<file path="config.mk">
export PLATFORM = asap7
export DESIGN_NAME = request_capture
export DESIGN_NICKNAME = d
export VERILOG_FILES = /design/src/rtl/request_capture_pkg.sv /design/src/rtl/request_capture_debounce_bit.sv /design/src/rtl/request_capture.sv
export SDC_FILE = /design/constraint.sdc
export NUM_CORES = 1
export LEC_CHECK = 0
export ABC_CLOCK_PERIOD_IN_PS = 220
export BUFFER_PORTS_ARGS = -buffer_cell BUFx4_ASAP7_75t_R
export CELL_PAD_IN_SITES_DETAIL_PLACEMENT = 1
export CELL_PAD_IN_SITES_GLOBAL_PLACEMENT = 2
export CORE_MARGIN = 2
export CORE_UTILIZATION = 40
export CORNER = BC
export DETAILED_ROUTE_END_ITERATION = 8
export PLACE_DENSITY_LB_ADDON = 0.1
export SLEW_MARGIN = 20
export SYNTH_ARGS = -nofsm -noshare
export SYNTH_HDL_FRONTEND = slang
export SYNTH_HIERARCHICAL = 1
export SYNTH_MINIMUM_KEEP_SIZE = 0
export SYNTH_SLANG_ARGS = --single-unit
export TNS_END_PERCENT = 5
</file>
<file path="constraint.sdc">
# times in ps, capacitances in fF
create_clock -name clk -period 220 [get_ports clk]
set_clock_uncertainty 10 [all_clocks]
set_input_delay 11 -clock clk [delete_from_list [all_inputs] [get_ports clk]]
set_output_delay 11 -clock clk [all_outputs]
set_load 2 [all_outputs]
</file>
<file path="src/rtl/request_capture_pkg.sv">
// -----------------------------------------------------------------------------
// request_capture_pkg
// Shared constants for the request capture block.
//   WIDTH_DEF     : default number of request lines
//   DB_CYCLES_DEF : default debounce length (stable synchronized cycles)
//   IDX_W         : ack index width for the default WIDTH
//   CNT_W         : debounce counter width (covers DB_CYCLES up to 15)
//   idx_width()   : ack index width for any WIDTH (never zero)
// -----------------------------------------------------------------------------
package request_capture_pkg;

    localparam int WIDTH_DEF     = 8;
    localparam int DB_CYCLES_DEF = 4;
    localparam int IDX_W         = $clog2(WIDTH_DEF);
    localparam int CNT_W         = 4;

    function automatic int idx_width(input int w);
        return (w > 1) ? $clog2(w) : 1;
    endfunction

endpackage

</file>
<file path="src/rtl/request_capture_debounce_bit.sv">
// -----------------------------------------------------------------------------
// debounce_bit
// One request line: 2-flop synchronizer followed by a debounce counter.
// The debounced level flips only after the synchronized input has
// disagreed with it for DB_CYCLES consecutive cycles; any agreement in
// between restarts the count.
// Ports:
//   clk     : clock, rising edge
//   rst_n   : asynchronous active-low reset
//   i_raw   : raw asynchronous pad input
//   o_level : debounced level (registered)
// -----------------------------------------------------------------------------
module debounce_bit
    import request_capture_pkg::*;
#(
    parameter int DB_CYCLES = DB_CYCLES_DEF
)
(
    input  logic clk,
    input  logic rst_n,
    input  logic i_raw,
    output logic o_level
);

    logic             r_meta;
    logic             r_sync;
    logic             r_level;
    logic [CNT_W-1:0] r_cnt;

    always_ff @(posedge clk or negedge rst_n) begin
        if (!rst_n) begin
            r_meta  <= 1'b0;
            r_sync  <= 1'b0;
            r_level <= 1'b0;
            r_cnt   <= '0;
        end else begin
            r_meta <= i_raw;
            r_sync <= r_meta;
            if (r_sync != r_level) begin
                // Flip on the edge where the count would reach DB_CYCLES.
                if (r_cnt == CNT_W'(DB_CYCLES - 1)) begin
                    r_level <= r_sync;
                    r_cnt   <= '0;
                end else begin
                    r_cnt <= r_cnt + CNT_W'(1);
                end
            end else begin
                r_cnt <= '0;
            end
        end
    end

    assign o_level = r_level;

endmodule

</file>
<file path="src/rtl/request_capture.sv">
// -----------------------------------------------------------------------------
// request_capture
// Synchronizes and debounces WIDTH raw request pins, turns each debounced
// rising level into a sticky pending bit, and lets a downstream encoder
// retire pending bits one at a time.
// Optional feature macro: REQ_CAPTURE_OVERFLOW_EN -- when defined, a new
// rising level on a line that is still pending (and not acked that cycle)
// sets a sticky per-line overflow flag, cleared only by reset. When
// undefined, overflow is constant 0.
// Ports:
//   clk       : clock, rising edge
//   rst_n     : asynchronous active-low reset
//   req_in    : raw request pins (WIDTH)
//   ack_valid : encoder consumed one request this cycle
//   ack_idx   : index of the consumed request
//   level     : debounced level per line
//   pend      : sticky pending-request vector
//   any_pend  : OR of pend
//   overflow  : per-line sticky lost-request flag
// -----------------------------------------------------------------------------
module request_capture
    import request_capture_pkg::*;
#(
    parameter  int WIDTH     = WIDTH_DEF,
    parameter  int DB_CYCLES = DB_CYCLES_DEF,
    localparam int IW        = idx_width(WIDTH)
)
(
    input  logic             clk,
    input  logic             rst_n,
    input  logic [WIDTH-1:0] req_in,
    input  logic             ack_valid,
    input  logic [IW-1:0]    ack_idx,
    output logic [WIDTH-1:0] level,
    output logic [WIDTH-1:0] pend,
    output logic             any_pend,
    output logic [WIDTH-1:0] overflow
);

    logic [WIDTH-1:0] w_level;
    logic [WIDTH-1:0] w_rise;
    logic [WIDTH-1:0] w_ack;
    logic [WIDTH-1:0] r_level_q;
    logic [WIDTH-1:0] r_pend;

    for (genvar g = 0; g < WIDTH; g++) begin : g_line
        debounce_bit #(
            .DB_CYCLES (DB_CYCLES)
        ) u_db (
            .clk     (clk),
            .rst_n   (rst_n),
            .i_raw   (req_in[g]),
            .o_level (w_level[g])
        );
    end

    // One-hot ack decode; indices at or beyond WIDTH match no line.
    always_comb begin
        w_ack = '0;
        if (ack_valid) begin
            for (int i = 0; i < WIDTH; i++) begin
                if (ack_idx == IW'(i)) begin
                    w_ack[i] = 1'b1;
                end
            end
        end
    end

    assign w_rise = w_level & ~r_level_q;

    // Set has priority over a same-cycle ack on the same line.
    always_ff @(posedge clk or negedge rst_n) begin
        if (!rst_n) begin
            r_level_q <= '0;
            r_pend    <= '0;
        end else begin
            r_level_q <= w_level;
            r_pend    <= (r_pend & ~w_ack) | w_rise;
        end
    end

`ifdef REQ_CAPTURE_OVERFLOW_EN
    logic [WIDTH-1:0] r_ovf;

    // A rise lands on a request the encoder has not yet taken: one is lost.
    always_ff @(posedge clk or negedge rst_n) begin
        if (!rst_n) begin
            r_ovf <= '0;
        end else begin
            r_ovf <= r_ovf | (w_rise & r_pend & ~w_ack);
        end
    end

    assign overflow = r_ovf;
`else
    assign overflow = '0;
`endif

    assign level    = w_level;
    assign pend     = r_pend;
    assign any_pend = |r_pend;

endmodule

</file>
==> flow_metrics.env, run 1 <==
export IMPL_status="complete, no violations"
export IMPL_port_buffers=30
export IMPL_crit_type="reg -> out"
export IMPL_routed_via_density=5.680
export IMPL_ys_ff_latch=72
export IMPL_n_fill_cell=718
export IMPL_netSwitchingPower_mw=0.5217
export IMPL_pwr_share_clk_pct=18.3
export IMPL_synthCells=266
export IMPL_grt_pass1_vias=2619
export IMPL_hold_slack_ps=4.651
export IMPL_critPathCaptureType="output pin"
export IMPL_clk_pin_slew_ps=24
export IMPL_final_cells=491
export IMPL_min_path_type="in -> reg"
export IMPL_seq_area_frac_synth_pct=60.60
export IMPL_ant_nets=0
export IMPL_setup_slack_ps=26.82
export IMPL_nets=427
export IMPL_netlist_area_um2=45.04
export IMPL_power_leakage_nw=26.73
export IMPL_timing_final_crit_share_pct=87.81
export IMPL_cts_root_buffer="BUFx2"
export IMPL_crit_chain="AND4x1, AND5x1, INVx2, BUFx4"
export IMPL_slew_headroom_pct=86.27
export IMPL_critPathArrivalTime_ps=172
export IMPL_reg2reg_from="g_line[7].u_db/r_cnt[0]"
export IMPL_route_detailed_wl_per_inst_um=1.578
export IMPL_clockBufferDepth=2
export IMPL_first_pass_iters=3
export IMPL_grt_usage_pct=4.628
export IMPL_rsz0062_at_grt="no"
export IMPL_syn_area_per_cell_um2=0.1693
export IMPL_pre_cts_slack_ps=78.35
export IMPL_fmax_mhz=5176
export IMPL_route_detailed_drc=0
export IMPL_yosysWarningCount=40
export IMPL_cp_max_fo=2
export IMPL_m2_length_um=296
export IMPL_dp_cells=434
export IMPL_power_frac_seq_pct=47.0
export IMPL_die_x_um=14.61
export IMPL_routed_wl_um=775
export IMPL_drive_above_1_share_pct=38.80
export IMPL_cts_buffers_inserted=9
export IMPL_vias=2789
export IMPL_antenna_cells=0
export IMPL_first_iter_violations=63
export IMPL_start_util_pct=41.69
export IMPL_r2r_slack_ps=86
export IMPL_ios=39
export IMPL_swShare_pct=33.18
export IMPL_area_growth_pct=28.26
export IMPL_drv_slew=0
export IMPL_wl_m4_um=51
export IMPL_cts_sinks=72
export IMPL_hold_violations=0
export IMPL_die_area_um2=213.5
export IMPL_worst_path_max_delay_cell="DFFASRHQNx1"
export IMPL_internal_power_mw=1.051
export IMPL_gp_congestion=0.5334
export IMPL_setup_worst_path_start="pend[2]"
export IMPL_min_from="req_in[6]"
export IMPL_utilization_pct=53.47
export IMPL_endpoint="any_pend"
export IMPL_synth_distinct_cells=21
export IMPL_maxCapViolations=0
export IMPL_final_seq_area_um2=27.29
export IMPL_layout_min_cycle_time_ps=193.2
export IMPL_clock_latency_ps=47
export IMPL_cp_start_kind="flop"
export IMPL_reg2regPathDepth=3
export IMPL_die_y_um=14.61
export IMPL_grt_pass1_wl_um=1259
export IMPL_cts_tree="built"
export IMPL_dp_hpwl_um=544.6
export IMPL_setup_violations=0
export IMPL_tns_ps=0
export IMPL_multi_input_area_um2=14.62
export IMPL_cts_htree_levels=3
export IMPL_r2r_end="g_line[7].u_db/r_cnt[3]"
export IMPL_vdd_drop_max_mv=9.090
export IMPL_row_count=38
export IMPL_pwr_density_cell_mw_per_mm2=27220
export IMPL_tightest_slew_ps=43.95
export IMPL_critical_path_max_stage_delay_ps=47
export IMPL_post_cts_resized=0
export IMPL_wl_m3_um=389
export IMPL_layout_common_cells="72 x DFFASRHQNx1, 72 x TIEHIx1, 53 x BUFx2"
export IMPL_p_comb_share_pct=34.8
export IMPL_fp_coreArea_um2=108.0
export IMPL_grt_max_degree=73
export IMPL_cp_required_ps=199
export IMPL_grt_overflow=0
## synthesized netlist by cell type
library cell / n / share of area [%]
AOI21x1: 16 / 4.1
OR4x1: 12 / 2.7
AND5x1: 1 / 0.26
NOR2x1: 9 / 1.7
INVx2: 12 / 1.6
AND4x1: 10 / 2.3
OA21x2: 16 / 3.6
OR3x1: 3 / 0.58
BUFx2: 8 / 1.3
AO21x1: 1 / 0.19
AND3x1: 16 / 3.1
AND2x2: 16 / 3.1
NAND2x1: 1 / 0.19
AO22x2: 6 / 1.9
TIEHIx1: 9 / 0.87
XOR2x2: 16 / 5.7
NOR2x2: 8 / 2.6
AO22x1: 1 / 0.29
INVx1: 32 / 3.1
TIELOx1: 1 / 0.097
DFFASRHQNx1: 72 / 61
## registers in the layout (all words and copies together) (netlist names)
signal,cells
pend,8
r_level_q,8
g_line.u_db/r_meta,8
g_line.u_db/o_level,8
g_line.u_db/r_sync,8
g_line.u_db/r_cnt,32
## kinds of logic (layout without fill, tap and decap cells)
| logic type | Yosys count | in the layout | synth area share [%] |
|---|---|---|---|
| AO/OA/AOI/OAI | 40 | 40 | 10.20 |
| XOR/XNOR | 16 | 16 | 5.698 |
| buffers and inverters | 52 | 131 | 5.957 |
| flip-flops | 72 | 72 | 60.60 |
| other | 10 | 80 | 0.9712 |
| AND/OR/NAND/NOR | 76 | 76 | 16.57 |
## through the flow
stage | instance area, um2 | power, mW
after floorplan | 48.10 | 1.124
after global routing | 57.77 | 1.636
after CTS | 56.91 | 1.581
after global placement | 52.79 | 1.281
final | 57.77 | 1.572
after detailed placement | 52.79 | 1.285
## what timing repair did
item                                   4_1_cts  5_1_grt
setup buffers                                0        0
endpoints found under the hold margin       87        9
hold buffers                                39        3
## how the worst min path moves through the flow
| stage | endpoint | cells past startpoint | slack (ps) |
|---|---|---|---|
| final | g_line[6].u_db/r_meta | 5 | 5 |
| after CTS | g_line[7].u_db/r_meta | 5 | 2 |
| after global routing | g_line[3].u_db/r_meta | 5 | 0.6 |
| after detailed placement | g_line[1].u_db/r_meta | 1 | 7 |
| after global placement | g_line[1].u_db/r_meta | 1 | 7 |
| after floorplan | g_line[0].u_db/o_level | 0 | -16 |
## critical path, delay by kind of cell (launching register included)
kind | cells | cell delay, ps
simple gates | 2 | 55
flops | 1 | 47
buf+inv | 2 | 24
## final cells by class
cell class,count,area share [%]
clock buffer,13,2.196
inverter,44,3.635
multi-input combinational,132,25.32
tie,80,6.058
tap,76,3.836
sequential,72,47.25
timing repair buffer,74,11.71
## routing by layer
layer | part of all wire, % | track usage [%]
M7 | 0 | 0
M6 | 0 | 0
M5 | 4.8 | 2.007
M4 | 6.6 | 2.147
M3 | 50 | 9.050
M2 | 38 | 9.534
## power by group through the flow
stage / sequential, mW / clock [mW] / combinational (mW)
after floorplan: 0.740 / 0 / 0.385
after global placement: 0.753 / 0 / 0.529
after detailed placement: 0.755 / 0 / 0.530
after CTS: 0.742 / 0.292 / 0.548
after global routing: 0.750 / 0.308 / 0.579
final: 0.739 / 0.287 / 0.547
Note: power is estimated with default switching activity, not from simulation.
==> run 2: changes to the inputs <==
Settings changed: ABC_AREA set to 1, HOLD_SLACK_MARGIN set to 15.0.
==> flow_metrics.env, run 2 <==
export IMPL_tightest_slew_ps=95.01
export IMPL_synthAdderAreaFrac_pct=0
export IMPL_start_util_pct=41.39
export IMPL_critPathArrivalTime_ps=157
export IMPL_critPathCaptureType="output pin"
export IMPL_grt_usage_pct=4.870
export IMPL_area_growth_pct=30.61
export IMPL_clk_pin_slew_ps=17
export IMPL_synth_async_sr_flop_share_pct=100.0
export IMPL_yosysWarningCount=40
export IMPL_routed_wl_um=877
export IMPL_dp_hpwl_um=612.8
export IMPL_synthFlopType="DFFASRHQNx1"
export IMPL_first_iter_violations=76
export IMPL_syn_area_per_cell_um2=0.1584
export IMPL_cp_top_family="flip-flops"
export IMPL_drive_above_1_share_pct=39.33
export IMPL_tns_ps=0
export IMPL_n_fill_cell=880
export IMPL_min_path_type="reg -> reg"
export IMPL_cts_tree="built"
export IMPL_netlist_area_um2=51.96
export IMPL_critical_path_buf_inv_count=1
export IMPL_cp_start_kind="flop"
export IMPL_die_y_um=15.40
export IMPL_power_leakage_nw=33.60
export IMPL_synth_xor_area_share_pct=5.387
export IMPL_routed_via_density=5.160
export IMPL_grt_pass1_vias=3164
export IMPL_layout_min_cycle_time_ps=177.8
export IMPL_route_detailed_wl_per_inst_um=1.479
export IMPL_gp_congestion=0.5257
export IMPL_layout_common_cells="75 x BUFx2, 72 x DFFASRHQNx1, 72 x TIEHIx1"
export IMPL_port_buffers=30
export IMPL_status="complete, no violations"
export IMPL_grt_pass1_wl_um=1500
export IMPL_critical_path_max_stage_delay_ps=49
export IMPL_drv_slew=0
export IMPL_fp_coreArea_um2=125.5
export IMPL_cp_required_ps=199
export IMPL_ios=39
export IMPL_rsz0062_at_grt="no"
export IMPL_crit_type="reg -> out"
export IMPL_synth_area_leaders="DFFASRHQNx1 53%, NAND2x1 7.4%, OAI21x1 7.2%"
export IMPL_crit_path_frequent_cell="NAND2x1"
export IMPL_postPlaceCellArea_um2=59.89
export IMPL_synthTopCellsByCount="72 x DFFASRHQNx1, 48 x INVx1, 44 x NAND2x1"
export IMPL_pwr_density_cell_mw_per_mm2=27600
export IMPL_ant_nets=0
export IMPL_largest_reg_flops=32
export IMPL_pre_cts_slack_ps=89.99
export IMPL_cts_htree_levels=3
export IMPL_setup_slack_ps=42.22
export IMPL_yosysTopAreaCell="DFFASRHQNx1"
export IMPL_slew_headroom_pct=70.31
export IMPL_antenna_cells=0
export IMPL_nets=521
export IMPL_cp_depth=4
export IMPL_synthCells=328
export IMPL_cp_max_fo=2
export IMPL_synth_distinct_cells=18
export IMPL_synth_comb_area_leader="simple AND/OR/NAND/NOR gates"
export IMPL_cts_root_buffer="BUFx4"
export IMPL_final_common_cell="BUFx2"
export IMPL_maxCapViolations=0
export IMPL_synthSimpleGateAreaFrac_pct=23.79
export IMPL_worst_path_max_delay_cell="DFFASRHQNx1"
export IMPL_final_cells=593
export IMPL_hold_depth=1
export IMPL_synth_compound_area_share_pct=8.979
export IMPL_grt_max_degree=73
export IMPL_synth_top_area_share_pct=52.53
export IMPL_hold_slack_ps=19.05
export IMPL_die_x_um=15.40
export IMPL_cts_sinks=72
export IMPL_grt_overflow=0
export IMPL_ys_ff_latch=72
export IMPL_first_pass_iters=4
export IMPL_clockBufferDepth=2
export IMPL_regMostFlops="g_line.u_db/r_cnt"
export IMPL_vias=3060
export IMPL_crit_chain="NAND2x1, NOR3x1, NAND2x1, BUFx4"
export IMPL_seq_area_frac_synth_pct=52.53
export IMPL_row_count=41
export IMPL_fmax_mhz=5625
export IMPL_dp_cells=502
export IMPL_setup_violations=0
export IMPL_route_detailed_drc=0
export IMPL_reg2regPathDepth=3
export IMPL_fin_area_um2=67.87
export IMPL_cts_buffers_inserted=9
export IMPL_vdd_drop_max_mv=6.782
export IMPL_cts_setup_buffers=0
export IMPL_timing_final_crit_share_pct=80.81
export IMPL_clock_latency_ps=47
export IMPL_die_area_um2=237.1
export IMPL_synth_most_common_cell="DFFASRHQNx1"
export IMPL_hold_violations=0
==> run 2: repair_timing <==
action | in CTS | in global routing
hold buffers | 71 | 3
hold endpoints to repair | 88 | 24
gates resized for setup | 0 | 0
==> run 2: worst paths after layout <==
kind | startpoint | end | slack, ps
min | g_line[4].u_db/r_meta | g_line[4].u_db/r_sync | 19
max reg2reg | g_line[5].u_db/r_cnt[0] | g_line[5].u_db/r_cnt[2] | 87
max | pend[2] | any_pend | 42
min reg2reg | g_line[4].u_db/r_meta | g_line[4].u_db/r_sync | 19
min in group asynchronous | rst_n | g_line[2].u_db/r_cnt[3] | 24
max in group asynchronous | rst_n | r_level_q[3] | 89
==> run 2: area by class of cell <==
cell class	count	area, um2	share of cell area (%)
clock buffer	14	1.866	2.750
tie	80	3.499	5.156
inverter	75	3.820	5.628
tap	82	2.391	3.523
multi-input combinational	163	19.83	29.22
clock inverter	1	0.07290	0.1074
timing repair buffer	106	9.098	13.40
sequential	72	27.29	40.21
==> run 2: cell families (layout without fill, tap and decap cells) <==
kind of cell              Yosys count  after routing
xor gates and xnor gates           16             16
other                              10             80
DFF                                72             72
AOI/OAI and AO/OA                  40             40
buffers and inverters              83            196
and+or+nand+nor                   107            107
==> run 2: layer usage <==
| layer | GRT usage, % | up-vias | routed length, um |
|---|---|---|---|
| M1 | - | 1206 | - |
| M2 | 9.580 | 1738 | 328 |
| M3 | 9.993 | 79 | 457 |
| M4 | 1.870 | 37 | 50 |
| M5 | 2.418 | 0 | 40 |
| M6 | 0 | 0 | 0 |
| M7 | 0 | - | 0 |
==> run 2: worst reg2reg max path, stage delays in order (launching register included) <==
cell and delay [ps]:
DFFASRHQNx1 58, NOR2x2 20, XOR2x1 23, NOR2x2 8
==> run 2: power by group <==
group / switching (mW) / internal (mW)
Sequential: 0.146 / 0.591
Combinational: 0.409 / 0.341
Clock: 0.168 / 0.217
Total: 0.724 / 1.15
==> run 2: per-stage QoR <==
stage | power, mW | util, %
6_report | 1.873 | 54.07
5_1_grt | 1.952 | 54.07
4_1_cts | 1.888 | 53.38
3_5_place_dp | 1.454 | 47.71
3_3_place_gp | 1.444 | 47.71
2_1_floorplan | 1.282 | -
==> run 3: changes to the inputs <==
Settings changed: ABC_AREA 1 to 0, ABC_CLOCK_PERIOD_IN_PS 220 to 168.
Clock period 220 ps to 168 ps, I/O delays scaled along.
==> flow_metrics.env, run 3 (synthesis gave the netlist of run 1 again) <==
export IMPL_status="finished, violations left"
export IMPL_violations="negative setup slack"
export IMPL_start_util_pct=41.69
export IMPL_first_pass_iters=4
export IMPL_ant_nets=0
export IMPL_grt_pass1_vias=2746
export IMPL_routed_via_density=5.631
export IMPL_cts_buffers_inserted=9
export IMPL_vdd_drop_max_mv=12.03
export IMPL_drv_slew=0
export IMPL_dp_hpwl_um=542.4
export IMPL_grt_usage_pct=4.726
export IMPL_clk_pin_slew_ps=24
export IMPL_cp_max_fo=2
export IMPL_timing_final_crit_share_pct=106.5
export IMPL_pwr_density_cell_mw_per_mm2=35290
export IMPL_die_y_um=14.61
export IMPL_cp_start_kind="flop"
export IMPL_clock_latency_ps=45
export IMPL_layout_min_cycle_time_ps=178.9
export IMPL_fin_area_um2=58.90
export IMPL_min_path_type="reg -> reg"
export IMPL_regMostFlops="g_line.u_db/r_cnt"
export IMPL_power_leakage_nw=27.44
export IMPL_p_total_mw=2.079
export IMPL_hold_violations=0
export IMPL_cts_root_buffer="BUFx2"
export IMPL_slew_headroom_pct=26.41
export IMPL_critPathArrivalTime_ps=161
export IMPL_cp_required_ps=150
export IMPL_area_growth_pct=30.79
export IMPL_final_common_cell="BUFx2"
export IMPL_tns_ps=-10.93
export IMPL_cts_sinks=72
export IMPL_antenna_cells=0
export IMPL_final_cells=512
export IMPL_row_count=38
export IMPL_gp_congestion=0.5342
export IMPL_setup_violations=1
export IMPL_grt_pass1_wl_um=1304
export IMPL_dp_cells=434
export IMPL_routed_wl_um=784
export IMPL_route_detailed_wl_per_inst_um=1.531
export IMPL_grt_overflow=0
export IMPL_clockBufferDepth=2
export IMPL_setup_slack_ps=-10.93
export IMPL_tightest_slew_ps=235.5
export IMPL_nets=448
export IMPL_maxCapViolations=0
export IMPL_drive_above_1_share_pct=41.74
export IMPL_largest_reg_flops=32
export IMPL_crit_type="reg -> out"
export IMPL_die_area_um2=213.5
export IMPL_die_x_um=14.61
export IMPL_ios=39
export IMPL_fmax_mhz=5589
export IMPL_cts_htree_levels=3
export IMPL_route_detailed_drc=0
export IMPL_layout_common_cells="74 x BUFx2, 72 x DFFASRHQNx1, 72 x TIEHIx1"
export IMPL_grt_max_degree=73
export IMPL_port_buffers=30
export IMPL_postPlaceCellArea_um2=52.79
export IMPL_rsz0062_at_grt="yes"
export IMPL_first_iter_violations=78
export IMPL_vias=2883
export IMPL_cts_tree="built"
export IMPL_critPathCaptureType="output pin"
export IMPL_fp_coreArea_um2=108.0
[run 3: cell count changes in the layout (fill, tap and decap cells not counted), sizes merged, moves of 10 or more]
cell / change
NAND2: -64
INV: -32
OAI21: -32
OA21: +16
BUF: -12
OR4: +12
AND4: +10
[run 3: final cells by class]
cell class | instances | area [um2]
Fill cell | 729 | 49.13
Sequential cell | 72 | 27.29
Timing Repair Buffer | 95 | 7.859
Inverter | 44 | 2.100
Multi-Input combinational cell | 132 | 14.62
Clock buffer | 13 | 1.312
Tap cell | 76 | 2.216
Tie cell | 80 | 3.499
[run 3: worst paths after layout]
path / cells past startpoint / end / start / slack, ps
hold reg to reg: 1 / g_line[0].u_db/r_sync / g_line[0].u_db/r_meta / 19
max in group asynchronous: 3 / g_line[1].u_db/r_meta / rst_n / 75
min in group asynchronous: 3 / g_line[2].u_db/r_meta / rst_n / 25
setup reg to reg: 3 / g_line[7].u_db/r_cnt[3] / g_line[7].u_db/r_cnt[0] / 34
hold / removal: 1 / g_line[0].u_db/r_sync / g_line[0].u_db/r_meta / 19
setup / recovery: 4 / any_pend / pend[5] / -11
[run 3: metrics by stage]
stage / hold slack, ps / util, % / setup slack (ps)
finish: 18.55 / 54.52 / -10.93
floorplan: -18.50 / - / 43.31
global placement: 4.699 / 48.87 / 30.81
CTS: 19.35 / 54.52 / -13.65
detailed placement: 4.719 / 48.87 / 30.21
global route: 20.05 / 54.52 / -19.91
[run 3: repair_timing]
item / in CTS / in global routing
setup buffers: 1 / 0
pin swaps: 2 / 0
endpoints found under the setup margin: 1 / 1
hold buffers: 64 / 0
endpoints found under the hold margin: 88 / 0
gates resized for setup: 2 / 0
[run 3: worst max-delay path: stages (launching register included)]
cell and delay [ps]:
DFFASRHQNx1 45, AND4x1 24, AND5x1 28, INVx2 6, BUFx6f 12
[run 3: power breakdown]
part           total, mW  internal, mW  switching (mW)
clock              0.378         0.172           0.207
combinational      0.732         0.430           0.301
sequential         0.968         0.794           0.175
[run 3: layer usage]
metal / wire (um) / global-route usage, %
M2: 301 / 9.791
M3: 395 / 9.374
M4: 50 / 1.833
M5: 37 / 2.178
M6: 0 / 0
M7: 0 / 0
